**src/rtl/mlp_arb_pkg.sv**
```systemverilog
// Shared types and constants for the MLP accelerator's 5-way request arbiter.
package mlp_arb_pkg;

   localparam int NumReq = 5;

   typedef logic [2:0] grant_t;

   localparam grant_t GrantNone = 3'b111;

   typedef enum logic {ST_IDLE, ST_BUSY} arb_state_e;

   // Round-robin successor of a granted index, wrapping 4 -> 0.
   function automatic grant_t next_ptr(input grant_t g);
      return (g == grant_t'(NumReq - 1)) ? '0 : g + 3'd1;
   endfunction

endpackage

```
**src/rtl/rr_pick5.sv**
```systemverilog
// Combinational rotating-priority picker: first eligible index scanning ptr, ptr+1, ... mod 5.
module rr_pick5
   import mlp_arb_pkg::*;
(
   input  logic [NumReq-1:0] elig,
   input  grant_t            ptr,
   output logic              found,
   output grant_t            idx
);

   // Scan from the farthest offset down so the offset closest to ptr is written last and wins.
   always_comb begin
      found = 1'b0;
      idx   = '0;
      for (int k = NumReq - 1; k >= 0; k--) begin
         if (elig[(int'(ptr) + k) % NumReq]) begin
            found = 1'b1;
            idx   = grant_t'((int'(ptr) + k) % NumReq);
         end
      end
   end

endmodule

```
**src/rtl/mux5_rr_arbiter.sv**
```systemverilog
// Round-robin arbiter sharing one valid/ready channel among 5 requesters, with burst lock and overflow flag.
module mux5_rr_arbiter
   import mlp_arb_pkg::*;
#(
   parameter  int DWidth   = 32,
   parameter  int MaxBeats = 256,
   localparam int CntWidth = $clog2(MaxBeats + 1)
) (
   input  logic                       clk,
   input  logic                       rst,
   input  logic [NumReq-1:0]          req_valid_i,
   input  logic [NumReq-1:0]          req_last_i,
   input  logic [NumReq*DWidth-1:0]   req_data_i,
   input  logic [NumReq-1:0]          req_mask_i,
   output logic [NumReq-1:0]          req_ready_o,
   output logic                       out_valid_o,
   output logic                       out_last_o,
   output logic [DWidth-1:0]          out_data_o,
   input  logic                       out_ready_i,
   output grant_t                     grant_o,
   output logic                       busy_o,
   output logic                       err_o,
   input  logic                       err_clr_i
);

   arb_state_e          state, state_d;
   grant_t              grant, grant_d;
   grant_t              ptr, ptr_d;
   logic [CntWidth-1:0] cnt, cnt_d;
   logic                err, err_d;
   logic                pick_found;
   grant_t              pick_idx;
   logic                xfer;

   rr_pick5 u_pick (
      .elig  (req_valid_i & req_mask_i),
      .ptr   (ptr),
      .found (pick_found),
      .idx   (pick_idx)
   );

   // 5:1 data/handshake mux; GrantNone selects nothing, so idle outputs fall to zero.
   always_comb begin
      out_valid_o = 1'b0;
      out_last_o  = 1'b0;
      out_data_o  = '0;
      req_ready_o = '0;
      for (int i = 0; i < NumReq; i++) begin
         if (grant == grant_t'(i)) begin
            out_valid_o    = req_valid_i[i];
            out_last_o     = req_last_i[i];
            out_data_o     = req_data_i[i*DWidth +: DWidth];
            req_ready_o[i] = out_ready_i;
         end
      end
   end

   assign xfer = out_valid_o & out_ready_i;

   always_comb begin
      state_d = state;
      grant_d = grant;
      ptr_d   = ptr;
      cnt_d   = cnt;
      err_d   = err & ~err_clr_i;
      unique case (state)
         ST_IDLE: begin
            if (pick_found) begin
               state_d = ST_BUSY;
               grant_d = pick_idx;
               cnt_d   = '0;
            end
         end
         ST_BUSY: begin
            if (xfer && out_last_o) begin
               state_d = ST_IDLE;
               grant_d = GrantNone;
               ptr_d   = next_ptr(grant);
            end else if (xfer) begin
               // Overflow is flagged but the grant is kept until the requester's own last beat.
               if (cnt == CntWidth'(MaxBeats - 1)) begin
                  err_d = 1'b1;
               end
               if (cnt != CntWidth'(MaxBeats)) begin
                  cnt_d = cnt + 1'b1;
               end
            end
         end
         default: state_d = ST_IDLE;
      endcase
   end

   always_ff @(posedge clk or posedge rst) begin
      if (rst) begin
         state <= ST_IDLE;
         grant <= GrantNone;
         ptr   <= '0;
         cnt   <= '0;
         err   <= 1'b0;
      end else begin
         state <= state_d;
         grant <= grant_d;
         ptr   <= ptr_d;
         cnt   <= cnt_d;
         err   <= err_d;
      end
   end

   assign grant_o = grant;
   assign busy_o  = (state == ST_BUSY);
   assign err_o   = err;

endmodule

```
**config.mk**
```make
export PLATFORM = ihp-sg13g2
export DESIGN_NAME = mux5_rr_arbiter
export DESIGN_NICKNAME = d
export VERILOG_FILES = /design/src/rtl/mlp_arb_pkg.sv /design/src/rtl/rr_pick5.sv /design/src/rtl/mux5_rr_arbiter.sv
export SDC_FILE = /design/constraint.sdc
export NUM_CORES = 1
export LEC_CHECK = 0
export BUFFER_PORTS_ARGS = -buffer_cell sg13g2_buf_2
export CORE_ASPECT_RATIO = 0.6
export CORE_MARGIN = 20
export CORE_UTILIZATION = 45
export DETAILED_ROUTE_END_ITERATION = 8
export GPL_TIMING_DRIVEN = 0
export PLACE_DENSITY = 0.88
export SYNTH_ARGS = -nofsm -noshare
export SYNTH_HDL_FRONTEND = slang
export SYNTH_SLANG_ARGS = --single-unit
```
**constraint.sdc**
```tcl
create_clock -name clk -period 3.4 [get_ports clk]
set_clock_uncertainty 0.1 [all_clocks]
set_input_delay 0 -clock clk [delete_from_list [all_inputs] [get_ports clk]]
set_output_delay 0 -clock clk [all_outputs]
set_load 0.01 [all_outputs]
```
==> out/results.txt, run 1 <==
Summing the sequential cell areas from Yosys gives 14.3% of the chip area. The internal portion of the total power is 1230 uW. The clock transition at the registers of the reported paths is 0.03 ns.

Registers are responsible for 16.0% of the overall power. The pre-antenna-repair detailed-routing pass consisted of 5 iterations. For this configuration, the core starts out at a cell density of 47.9%. Setup violations remaining at the end of the flow were counted as 0.

Buffers added to address setup during post-CTS repair amount to 0. The startpoint type of the worst setup path was a flip-flop. TritonCTS built the clock tree. Slew at the pin closest to its max-slew limit: 0.273 ns. The horizontal die dimension was 187 um; the number of warnings printed during yosys synthesis was 1. Data arrival time of the worst path: 2.18 ns.

The logs give 0.665 for the last weighted congestion value of the routability-driven placer and 89.1% for the headroom to the max-slew limit. Summed over all layers, the routed wires come to 23.9 mm. For the total CTS buffers, the log shows 5.

The area share of the leading cell type in the synthesized netlist was 16.8%. The via count was 4892; the register area was 833 um^2. By instance count, the leading cell after synthesis is sg13g2_o21ai_1.

The per-cell via count in the routed design came out at 6.36. In this run switching power makes up 47.0% of total power. Summing all placed instances gives a cell area of 8140 um^2. The HPWL after detailed placement is 20.9 mm, and the register bit count reported by yosys is 17. Entering global routing, the biggest net connects 11 pins. The first global-routing pass estimated 34.9 mm of wire. Port buffering added 221 buffers. Summing all multi-input logic gate instances after layout gives 4450 um^2.

The number of core rows is 22, and the hold buffer count at cts is 1. In the synthesized netlist, the cells that appear most often are 64 x sg13g2_o21ai_1, 54 x sg13g2_mux2_1, 45 x sg13g2_a22oi_1. The detail route stage leaves a number of antenna-violating nets equal to 0. The run finished with clean final reports.

The average instance in the mapped netlist occupies 11.7 um^2. For this run, design rule violations remaining after detail routing come to 0. For this floorplan the total number of well-tap instances is 0. The analysis attributes to cell leakage a power of 0.304 uW.

Synthesis produced 497 cells. The maximum clock insertion buffer count is 2, and the vertical die dimension is 128 um. For this design the ratio of total power to cell area is 280 nW/um^2. Shortest clock period the worst path allows after layout: 2.26 ns. The post-route fraction of the period consumed by the critical path is 66.6%, and the fraction of power consumed by combinational cells is 76.5%.

Cells with a size suffix above 1 make up 32.2% of the layout. The count of boundary I/O pins was 223. After routing the design area is 8300 um^2.

The logs give 0.14 ns for the clock insertion delay at the later pin of the skew report and 5840 um^2 for the area of the mapped netlist. 0 antenna diodes ended up in the layout. Type of the tightest min-delay check: input port to asynchronous set/reset pin. The worst-case IR drop observed on VDD is 3.45 mV.

Clock tree synthesis found a total of 17 sinks. The number of violations of the max-capacitance limit is 0, and the number of distinct standard cells referenced by the synthesized netlist is 34. The cell type with the highest aggregate area in the netlist was sg13g2_mux2_1.

Setup repair after global routing left no endpoint under its margin. The net load switching power was 1090 uW. The most used flip-flop cell after synthesis is sg13g2_dfrbpq_1. The tree is rooted in a sg13g2_buf_8. The classification of the worst setup path is flip-flop to flip-flop. For the number of max-fanout violations in the final report, the log shows 0. Synthesis produced a netlist with a net count of 676. The portion of total power attributed to the clock network was 7.5%.

At the worst endpoint, the required time is 3.32 ns. The die footprint is 24000 um^2. The worst register-to-register path begins at ptr[0]$_DFFE_PP0P_.

The overall track demand over capacity in global routing is 13.1%, and the core occupancy in the finished layout is 68.1%. The number of gates resized after CTS was 0. Timing would allow up to 0.442 GHz.

The max-slew violation count came out at 0. After synthesis, the cell types taking the most area are sg13g2_mux2_1 17%, sg13g2_dfrbpq_1 14%, sg13g2_o21ai_1 10%. The floorplan step defined a core boundary enclosing 12200 um^2. The most critical setup path has its startpoint at ptr[0]$_DFFE_PP0P_. Compared with the post-synthesis result, the final layout area differs by 42.2%. After filler insertion, the fill cell instance count of the layout stands at 634.

The initial antenna violation count was 0. For the total global routing overflow, the log shows 0. The worst-path maximum fanout is 8, and the total negative slack is 0 ns.

The run gives 2 as the count of H-tree levels built during CTS. The final layout net count came out at 947. The worst setup path is captured at a flip-flop.

The number of global-route vias before repair was 4744. The average wire per cell in the routed design was 31.1 um; the starting DRC count in detailed routing was 389. For the count of endpoints failing hold in the final timing report, the log shows 0.
kinds of logic (layout without fill, tap and decap cells):
logic type / Yosys count / count (layout) / share of synthesized area (%)
buffers and inverters: 61 / 333 / 9.55
AND/OR/NAND/NOR: 197 / 197 / 29.6
AO/OA/AOI/OAI: 165 / 165 / 28.6
multiplexers: 55 / 55 / 17.4
XOR/XNOR: 2 / 2 / 0.498
flip-flops: 17 / 17 / 14.3
worst max-delay path: stages, from the launching register on:
cell,delay [ns]
sg13g2_dfrbpq_1,0.17
sg13g2_buf_4,0.11
sg13g2_buf_4,0.10
sg13g2_buf_1,0.18
sg13g2_buf_2,0.16
sg13g2_buf_1,0.17
sg13g2_a21oi_1,0.10
sg13g2_a22oi_1,0.19
sg13g2_a21oi_1,0.14
sg13g2_and4_1,0.13
sg13g2_buf_2,0.11
sg13g2_buf_8,0.09
sg13g2_buf_1,0.17
sg13g2_o21ai_1,0.14
sg13g2_o21ai_1,0.06
sequential cells by signal, indices dropped and copies added (netlist names):
name / count
ptr: 3
err_o: 1
grant_o: 3
cnt: 9
busy_o: 1
power by group through the flow:
stage                     logic [uW]  registers, uW  clock network, uW
final                           1770            371                174
after global routing            1890            373                183
after CTS                       1730            370                175
after detailed placement        1720            371                  0
after global placement          1580            369                  0
after floorplan                 1100            362                  0
cell usage in the layout, fill, tap and decap left out, types with 2 or more instances in the layout:
cell type	instances
sg13g2_inv_2	2
sg13g2_nor2b_2	2
sg13g2_buf_2	230
sg13g2_a21oi_1	36
sg13g2_a21o_1	10
sg13g2_inv_1	14
sg13g2_o21ai_1	64
sg13g2_buf_8	9
sg13g2_mux2_1	54
sg13g2_or2_1	2
sg13g2_buf_4	2
sg13g2_nor2_1	17
sg13g2_nand2b_1	23
sg13g2_nand3b_1	2
sg13g2_buf_1	74
sg13g2_a221oi_1	10
sg13g2_nand4_1	3
sg13g2_dfrbpq_1	17
sg13g2_nor3_1	16
sg13g2_and4_1	2
sg13g2_and2_1	31
sg13g2_nand3_1	16
sg13g2_nor2b_1	36
sg13g2_nand2_1	42
sg13g2_a22oi_1	45
metrics by stage:
step	power (uW)	hold WS, ns	setup slack (ns)	instances
after global routing	2450	0.0180	1.04	769
final	2320	0.00407	1.14	769
after floorplan	1460	-0.0192	1.75	497
after global placement	1950	0.0963	1.63	718
after detailed placement	2090	0.0989	1.22	759
after CTS	2270	0.0124	1.21	768
path summary, 6_finish.rpt:
| path | cells past startpoint | to | slack (ns) |
|---|---|---|---|
| min in group clk | 4 | req_ready_o[4] | 0.17 |
| worst max-delay path | 14 | cnt[2]$_DFFE_PP0P_ | 1.14 |
| worst max register to register | 14 | cnt[2]$_DFFE_PP0P_ | 1.14 |
| worst min register to register | 2 | err_o$_DFF_PP0_ | 0.19 |
| max in group asynchronous | 4 | cnt[6]$_DFFE_PP0P_ | 2.60 |
| worst min-delay path | 2 | err_o$_DFF_PP0_ | 0.004 |
cell type report:
cell class	count	share of cell area (%)
clock inverters	3	0.197
multi-input cells	419	53.6
flip-flops and latches	17	10.0
inverters	13	0.897
plain buffers	48	5.82
repair buffers	264	28.0
clock buffers	5	1.42
routing by layer:
| metal | wire (um) | track usage (%) | share of wire (%) |
|---|---|---|---|
| Metal4 | 1640 | 0.403 | 6.9 |
| Metal2 | 10900 | 30.6 | 46 |
| Metal3 | 11300 | 22.3 | 47 |
| Metal5 | 133 | 0.0149 | 0.56 |
Power figures use the tool's default switching activity.
==> inputs of run 2 (changes only) <==
==> constraint.sdc (replaced) <==
create_clock -name clk -period 2.2 [get_ports clk]
set_clock_uncertainty 0.1 [all_clocks]
set_input_delay 0 -clock clk [delete_from_list [all_inputs] [get_ports clk]]
set_output_delay 0 -clock clk [all_outputs]
set_load 0.01 [all_outputs]
==> run 2 against run 1 <==
- global-route usage stayed put
- clock power is 55% higher
- first-iteration DRC count is 1.8% lower
- critical path type unchanged
- routed wire length is 0.38% higher
- final area is 0.44% higher
==> out/results.txt, run 2 (synthesis results as in run 1) <==
The startpoint of the worst register-to-register path was ptr[1]$_DFFE_PP0P_. Per-cell via count in the routed design: 6.34 (-0.29%). Area taken by multi-input logic gates: 4450 um^2 (+0.16%). The total of buffers placed on input and output ports was 221 (unchanged).

The register with the most flip-flops in the final layout is cnt. The post-route fraction of the period consumed by the critical path was 93.7% (+27 points). The run gives 0 ns (unchanged) as the total negative slack. On the critical path, the stage with the largest delay is an instance of sg13g2_dfrbpq_1. The count of H-tree levels built during CTS came out at 2 (unchanged).

The delay of the slowest cell on the worst path is 0.25 ns (+0.06 ns), and the clock transition at the registers of the reported paths is 0.03 ns (about the same). The average wire per cell in the routed design came out at 31.1 um (about the same). Horizontal die dimension: 187 um (unchanged).

Die footprint: 24000 um^2 (unchanged). The length of the first detailed-routing pass in iterations is 5 (unchanged), and the number of max-fanout violations in the final report is 0 (unchanged). The tools report the number of placed instances with taps included as 759 (unchanged). The number of violations of the max-capacitance limit is 0 (unchanged). For the count of endpoints failing hold in the final timing report, the log shows 0 (unchanged).

The maximum vdd ir drop is 4.92 mV (+43%). TritonCTS built the clock tree. The run gives 24.0 mm (+0.38%) as the aggregate routed wire length. The count of clock tree sinks was 17 (unchanged); the logic depth of the worst register-to-register path was 12 (-2). The slew at the pin closest to its max-slew limit works out to 0.274 ns (+0.000156 ns). Setup repair after global routing left no endpoint under its margin. The tools report the total global routing overflow as 0 (unchanged).

STA classifies the critical path endpoint as a flip-flop. The register area was 833 um^2 (unchanged). The path class of the tightest hold or removal check is input port to asynchronous set/reset pin. The logs give 1.98 ns (-0.20 ns) for the data arrival time of the worst path and 5 (unchanged) for the total CTS buffers. The vertical die dimension is 128 um (unchanged). The most common library cell in the layout ignoring fill and taps was sg13g2_buf_2. The headroom to the max-slew limit was 89.1% (about the same); the data required time of the critical path was 2.12 ns (-1.20 ns).

Filler cell count in the final layout: 638 (+0.63%). The number of core rows was 22 (unchanged). Overall track demand over capacity in global routing: 13.1% (unchanged). The tools report the starting DRC count in detailed routing as 382 (-1.8%).

Detailed-route DRC error count: 0 (unchanged). Count of boundary I/O pins: 223 (unchanged). The standard cell core area is 12200 um^2 (unchanged). By startpoint and endpoint, the worst setup path is classified as flip-flop to flip-flop. Among the stages of the critical path, the cell type that occurs most often is sg13g2_buf_2. The setup violation total in the final timing report is 0 (unchanged), and the total leakage power is 0.301 uW (-0.91%). The largest net degree at the start of global routing is 11 (unchanged), and the shortest clock period the worst path allows after layout is 2.06 ns (-0.203 ns). The sum of buffers and inverters on the critical path is 5 (-3).

STA classifies the critical path startpoint as a flip-flop. The run gives 47.9% (unchanged) as the initial cell density of the core. The fraction of final layout cells with drive strength greater than 1 was 32.8% (+0.52 points); the initial antenna violation count was 0 (unchanged).

The max-slew violation count is 0 (unchanged). The run finished with clean final reports. Last weighted congestion value of the routability-driven placer: 0.665 (unchanged). From synthesis to final layout, the design area changed by 42.8%. For the number of antenna-violating nets in the routed design, the log shows 0 (unchanged). The well-tap cell count came out at 0 (unchanged). The family with the most delay on the worst path is buffers and inverters. The first-pass GRT wire length is 34.9 mm (unchanged). Power density over cell area: 433 nW/um^2 (+55%).

The final standard cell count with taps included and fillers excluded came out at 772 (+0.39%). The register-to-register path setup slack came out at 0.14 ns (-1.00 ns). The HPWL after detailed placement is 20.9 mm (unchanged). The run gives 950 (+0.32%) as the final layout net count. Walking the worst path, the cells encountered are buf_2 -> buf_1 -> nand3_1 -> a21o_1 -> a22oi_1 -> nor3_2 -> and4_1 -> buf_2 -> buf_8 -> buf_2 -> o21ai_1 -> o21ai_1. The number of global-route vias before repair is 4744 (unchanged), and the flip-flop count of the largest register after layout is 9 (unchanged). The critical register-to-register path endpoint is cnt[6]$_DFFE_PP0P_. The maximum clock insertion buffer count was 2 (unchanged).

For the worst hold slack, the log shows 0.00428 ns (+0.000205 ns). The via count came out at 4897 (+0.10%). The clock insertion delay at the later pin of the skew report was 0.14 ns (about the same); the worst-path maximum fanout was 8 (unchanged). The fmax is 0.485 GHz (+9.8%). The number of antenna cells inserted is 0 (unchanged).

The root buffer cell was sg13g2_buf_8. Leaving out fill and tap cells, the most frequent cells in the layout are 234 x sg13g2_buf_2, 73 x sg13g2_buf_1, 64 x sg13g2_o21ai_1, 54 x sg13g2_mux2_1, 45 x sg13g2_a22oi_1.
## run 2: final cells by class
type,instances,area share [%]
Buffer,48,5.79
Clock inverter,3,0.196
Timing Repair Buffer,267,28.3
Inverter,13,0.893
Multi-Input combinational cell,419,53.4
Sequential cell,17,10.0
Clock buffer,5,1.42
## run 2: repair_timing
item,in CTS,in global routing
hold buffers,1,0
resized for setup,0,5
setup buffers,0,3
endpoints found under the setup margin,0,9
endpoints found under the hold margin,1,0
## run 2: worst reg2reg max path, stage delays in order, from the launching register on
cell             delay, ns
sg13g2_dfrbpq_1       0.25
sg13g2_buf_2          0.13
sg13g2_buf_1          0.16
sg13g2_nand3_1        0.18
sg13g2_a21o_1         0.17
sg13g2_a22oi_1        0.22
sg13g2_nor3_2         0.10
sg13g2_and4_1         0.11
sg13g2_buf_2          0.12
sg13g2_buf_8          0.09
sg13g2_buf_2          0.12
sg13g2_o21ai_1        0.12
sg13g2_o21ai_1        0.06
## run 2: per-layer routing
layer	up-vias	wire (um)	global-route usage, %
Metal5	-	122	0.0149
Metal4	15	1650	0.403
Metal3	289	11300	22.3
Metal2	2252	11000	30.6
Metal1	2341	-	-
## run 2: stage by stage
step | total power [uW] | instance area, um^2 | worst slack, ns | util [%]
finish | 3600 | 8330 | 0.138 | 68.4
global route | 3810 | 8330 | 0.0455 | 68.4
CTS | 3510 | 8290 | 0.0121 | 68.1
detailed placement | 3240 | 8140 | 0.0222 | 66.8
global placement | 3020 | 7840 | 0.433 | 64.4
floorplan | 2250 | 5840 | 0.551 | -
## run 2: how the worst max path moves through the flow
stage,cells past startpoint,slack (ns),startpoint,end
detailed placement,14,0.02,ptr[0]$_DFFE_PP0P_,grant_o[1]$_DFFE_PP1P_
global route,11,0.05,grant_o[1]$_DFFE_PP1P_,cnt[8]$_DFFE_PP0P_
floorplan,10,0.55,grant_o[1]$_DFFE_PP1P_,cnt[8]$_DFFE_PP0P_
CTS,14,0.01,ptr[0]$_DFFE_PP0P_,grant_o[1]$_DFFE_PP1P_
global placement,10,0.43,grant_o[1]$_DFFE_PP1P_,cnt[8]$_DFFE_PP0P_
finish,12,0.14,ptr[1]$_DFFE_PP0P_,cnt[6]$_DFFE_PP0P_
## run 2: power breakdown
part           switching (uW)  internal [uW]
clock                    98.4            171
sequential               49.1            524
combinational            1540           1220
total                    1690           1920
==> inputs of run 3 (changes only) <==
--- a/config.mk
+++ b/config.mk
@@ -8,10 +8,11 @@
 export BUFFER_PORTS_ARGS = -buffer_cell sg13g2_buf_2
 export CORE_ASPECT_RATIO = 0.6
 export CORE_MARGIN = 20
-export CORE_UTILIZATION = 45
+export CORE_UTILIZATION = 48
 export DETAILED_ROUTE_END_ITERATION = 8
 export GPL_TIMING_DRIVEN = 0
-export PLACE_DENSITY = 0.88
+export PLACE_DENSITY = 0.93
 export SYNTH_ARGS = -nofsm -noshare
 export SYNTH_HDL_FRONTEND = slang
+export SYNTH_HIERARCHICAL = 1
 export SYNTH_SLANG_ARGS = --single-unit
==> run 3 against run 2 <==
- non-clock buffer count grew 1
- register-to-register slack got worse by 0.09 ns
- sequential power is 16% higher
- synthesized area up 2.0%
- first-iteration DRC count shrank 7.3%
- setup slack got worse by 0.085 ns
- synthesized cell count shrank 2.2%
- worst hold slack improved by 0.014 ns
- die area fell by 3.2%
- critical endpoint is now cnt[5]$_DFFE_PP0P_
==> out/results.txt, run 3 <==
Summed over all instances, the cell type with the most area after synthesis is sg13g2_mux2_1. The tools report the standard cell core area as 11900 um^2 (-2.0%). The overall track demand over capacity in global routing was 13.2% (+0.14 points). The first-pass GRT wire length was 34.4 mm (-1.4%); the number of violations of the max-capacitance limit was 0 (unchanged). After synthesis, the largest family of logic cells by area is simple AND/OR/NAND/NOR gates. The clock transition at the registers of the reported paths was 0.03 ns (about the same); the cell area reported after detailed placement was 8280 um^2 (+1.7%). Register bit count reported by yosys: 17 (unchanged). The fraction of power consumed by combinational cells was 76.7% (about the same). The logs give 0 (unchanged) for the total global routing overflow and 665 (-1.6%) for the synthesized net count.

The number of global-route vias before repair was 4674 (-1.5%); the net load switching power was 1800 uW (+6.8%). The per-cell via count in the routed design came out at 6.23 (-1.8%). The tools report the core occupancy in the finished layout as 71.1% (+2.7 points). The run finished with clean final reports.

The delay of the slowest cell on the worst path works out to 0.25 ns (about the same). The critical path in this run is classified as flip-flop to flip-flop. The tools report the number of antenna cells inserted as 0 (unchanged). The most used flip-flop cell after synthesis was sg13g2_dfrbpq_1. For the die footprint, the log shows 23200 um^2 (-3.2%). The run gives 8490 um^2 (+1.9%) as the area of all placed cells without fillers. TritonCTS built the clock tree. Walking the worst path, the cells encountered are buf_8 -> buf_2 -> buf_2 -> buf_1 -> nor2b_1 -> o21ai_1 -> a21oi_1 -> or2_1 -> a221oi_1 -> nand3b_1 -> buf_4 -> nor2_2 -> buf_1 -> a22oi_1 -> o21ai_1. The via count is 4772 (-2.6%), and the average wire per cell in the routed design is 31.1 um (-0.20%). The maximum vdd ir drop came out at 7.20 mV (+46%). The instance count of the mapped netlist was 486 (-2.2%).

The number of distinct standard cells referenced by the synthesized netlist is 34 (unchanged). The cell internal power dissipation is 2200 uW (+15%), and the initial cell density of the core is 49.9% (+1.9 points). The area share of the leading cell type in the synthesized netlist was 18.6% (+1.8 points). The register with the most flip-flops in the final layout is cnt. Startpoint type of the worst setup path: a flip-flop.

The run gives 89.2% (+0.11 points) as the headroom to the max-slew limit. The tools report the kind of end point of the critical path as a flip-flop. The total of buffers placed on input and output ports was 222 (+0.45%); the logic depth of the worst register-to-register path was 15 (+3).

The power density over cell area is 472 nW/um^2 (+9.1%), and the data required time of the critical path is 2.11 ns (about the same). The share of the synthesized netlist area taken by xor and xnor gates is 1.46% (+0.97 points). Yosys instantiated no cell more often than sg13g2_mux2_1. In this run the worst hold path is classified as input port to asynchronous set/reset pin. The data arrival time of the worst path is 2.06 ns (+0.08 ns). Well-tap cell count: 0 (unchanged). Shortest clock period the worst path allows after layout: 2.15 ns (+0.0852 ns).

Number of core rows: 22 (unchanged). The post-route fraction of the period consumed by the critical path was 97.6% (+3.9 points). The tools report the count of boundary I/O pins as 223 (unchanged). After synthesis, the most frequently instantiated cells are 61 x sg13g2_mux2_1, 60 x sg13g2_o21ai_1, 44 x sg13g2_a22oi_1.

Area of the mapped netlist: 5950 um^2 (+2.0%). Share of the synthesized area in compound gates (AO/OA/AOI/OAI): 24.8% (-3.8 points). The clock insertion delay at the later pin of the skew report came out at 0.14 ns (about the same). The number of max-fanout violations in the final report came out at 0 (unchanged). The run gives 4 (+3) as the number of warnings printed during yosys synthesis.

The growth of design area from synthesis to finish was 42.6%; the switching power share of the total was 45.0% (-1.8 points). The library cell used most frequently in the layout, excluding fill and tap cells, is sg13g2_buf_2. Horizontal die dimension: 184 um (-1.7%).

The initial antenna violation count was 0 (unchanged); the maximum clock insertion buffer count was 2 (unchanged). The length of the first detailed-routing pass in iterations is 4 (-1). The run gives 17 (unchanged) as the count of clock tree sinks. The worst-path maximum fanout is 8 (unchanged), and the starting DRC count in detailed routing is 354 (-7.3%). The fmax is 0.466 GHz (-4.0%), and the max-slew violation count is 0 (unchanged).

In the layout the commonest cells are 232 x sg13g2_buf_2, 70 x sg13g2_buf_1, 61 x sg13g2_mux2_1, 60 x sg13g2_o21ai_1, 44 x sg13g2_a22oi_1. The post-synthesis area per instance came out at 12.2 um^2 (+4.3%). The tools report the post-synthesis sequential area ratio as 14.0% (-0.28 points).

The run gives 6.7% (-0.8 points) as the portion of total power attributed to the clock network. Share of synthesized cell area in and, or, nand and nor gates: 29.5% (-0.13 points). Worst-path cell with the longest stage delay: sg13g2_dfrbpq_1.

The fraction of power consumed by sequential logic is 16.6% (+0.7 points). Detailed-route DRC error count: 0 (unchanged). The number of antenna-violating nets in the routed design is 0 (unchanged).

The flip-flop count of the largest register after layout is 9 (unchanged). The slew at the pin closest to its max-slew limit came out at 0.271 ns (-0.00269 ns). The HPWL after detailed placement was 20.7 mm (-1.3%); the multiplexer share of the synthesized area was 19.2% (+1.8 points). The logs give 944 (-0.63%) for the final layout net count and 0.287 uW (-4.8%) for the total leakage power. Fraction of final layout cells with drive strength greater than 1: 34.6% (+1.8 points). The tools report the count of endpoints failing hold in the final timing report as 0 (unchanged).

The last weighted congestion value of the routability-driven placer came out at 0.618 (-7.0%). Root buffer cell: sg13g2_buf_8. The count of H-tree levels built during CTS is 2 (unchanged). Total CTS buffers: 5 (unchanged). The setup violation total in the final timing report was 0 (unchanged).

After synthesis, the cell types taking the most area are sg13g2_mux2_1 19%, sg13g2_dfrbpq_1 14%, sg13g2_o21ai_1 9.1%. The tools report the largest net degree at the start of global routing as 9 (-2). The aggregate routed wire length was 23.8 mm (-0.97%); the vertical die dimension was 126 um (-1.5%).
## run 3: cell count changes after synthesis, sizes merged, moves of 4 or more
cell and delta:
xnor2 +5, buf -4, o21ai -4, nand2b +17
and2 -9, inv +4, a21oi -4, nand2 -19
mux2 +7, a221oi -5, nand3 -4
## run 3: cell type report
class                      instances  area [um^2]
multi-input combinational        408         4470
fill                             580         3450
timing repair buffer             272         2400
sequential                        17          833
buffer                            44          557
clock buffer                       5          118
inverter                          17          102
clock inverter                     3         16.3
## run 3: through the flow
step	power [uW]	std cells	hold WS, ns	setup slack, ns	TNS, ns
after global routing	4230	766	0.0235	-0.0447	-0.153
after CTS	3920	760	0.0120	-0.0131	-0.0245
after floorplan	2590	486	-0.00675	0.579	0
after detailed placement	3630	751	0.0927	-0.0544	-0.140
final	4010	766	0.0178	0.0531	0
after global placement	3350	708	0.0972	0.310	0
## run 3: logic make-up after synthesis
group	after synthesis
AO/OA/AOI/OAI	148
buffers and inverters	61
XOR/XNOR	6
multiplexers	62
flip-flops	17
AND/OR/NAND/NOR	192
## run 3: routing by layer
| layer | track usage, % | routed length [um] | vias to the layer above |
|---|---|---|---|
| Metal5 | 0 | 51 | - |
| Metal4 | 0.358 | 1690 | 8 |
| Metal3 | 21.7 | 11000 | 278 |
| Metal2 | 32.1 | 11000 | 2184 |
| Metal1 | - | - | 2302 |
## run 3: power by group through the flow
stage / Clock [uW] / Sequential (uW) / Combinational (uW)
floorplan: 0 / 643 / 1940
global placement: 0 / 657 / 2700
detailed placement: 0 / 663 / 2960
CTS: 268 / 661 / 2990
global route: 280 / 672 / 3280
finish: 269 / 663 / 3070
## run 3: final timing paths
check / start / end / slack [ns]
worst min-delay path: rst / ptr[2]$_DFFE_PP0P_ / 0.02
worst max-delay path: ptr[2]$_DFFE_PP0P_ / cnt[5]$_DFFE_PP0P_ / 0.05
max in group asynchronous: rst / grant_o[1]$_DFFE_PP1P_ / 1.65
worst min register to register: err_o$_DFF_PP0_ / err_o$_DFF_PP0_ / 0.20
worst max register to register: ptr[2]$_DFFE_PP0P_ / cnt[5]$_DFFE_PP0P_ / 0.05
min in group clk: req_data_i[104] / out_data_o[8] / 0.16
## run 3: critical path: cells and delay by family, from the launching register on
family | cells | cell delay (ns)
AO/OA/AOI/OAI | 5 | 0.39
flip-flops | 1 | 0.25
AND/OR/NAND/NOR | 4 | 0.53
buffers and inverters | 6 | 0.74
## run 3: timing repair
action,CTS,global route
pin swaps,0,2
resized for setup,1,2
endpoints found under the hold margin,1,0
setup buffers,0,6
hold buffers,1,0
endpoints found under the setup margin,5,11
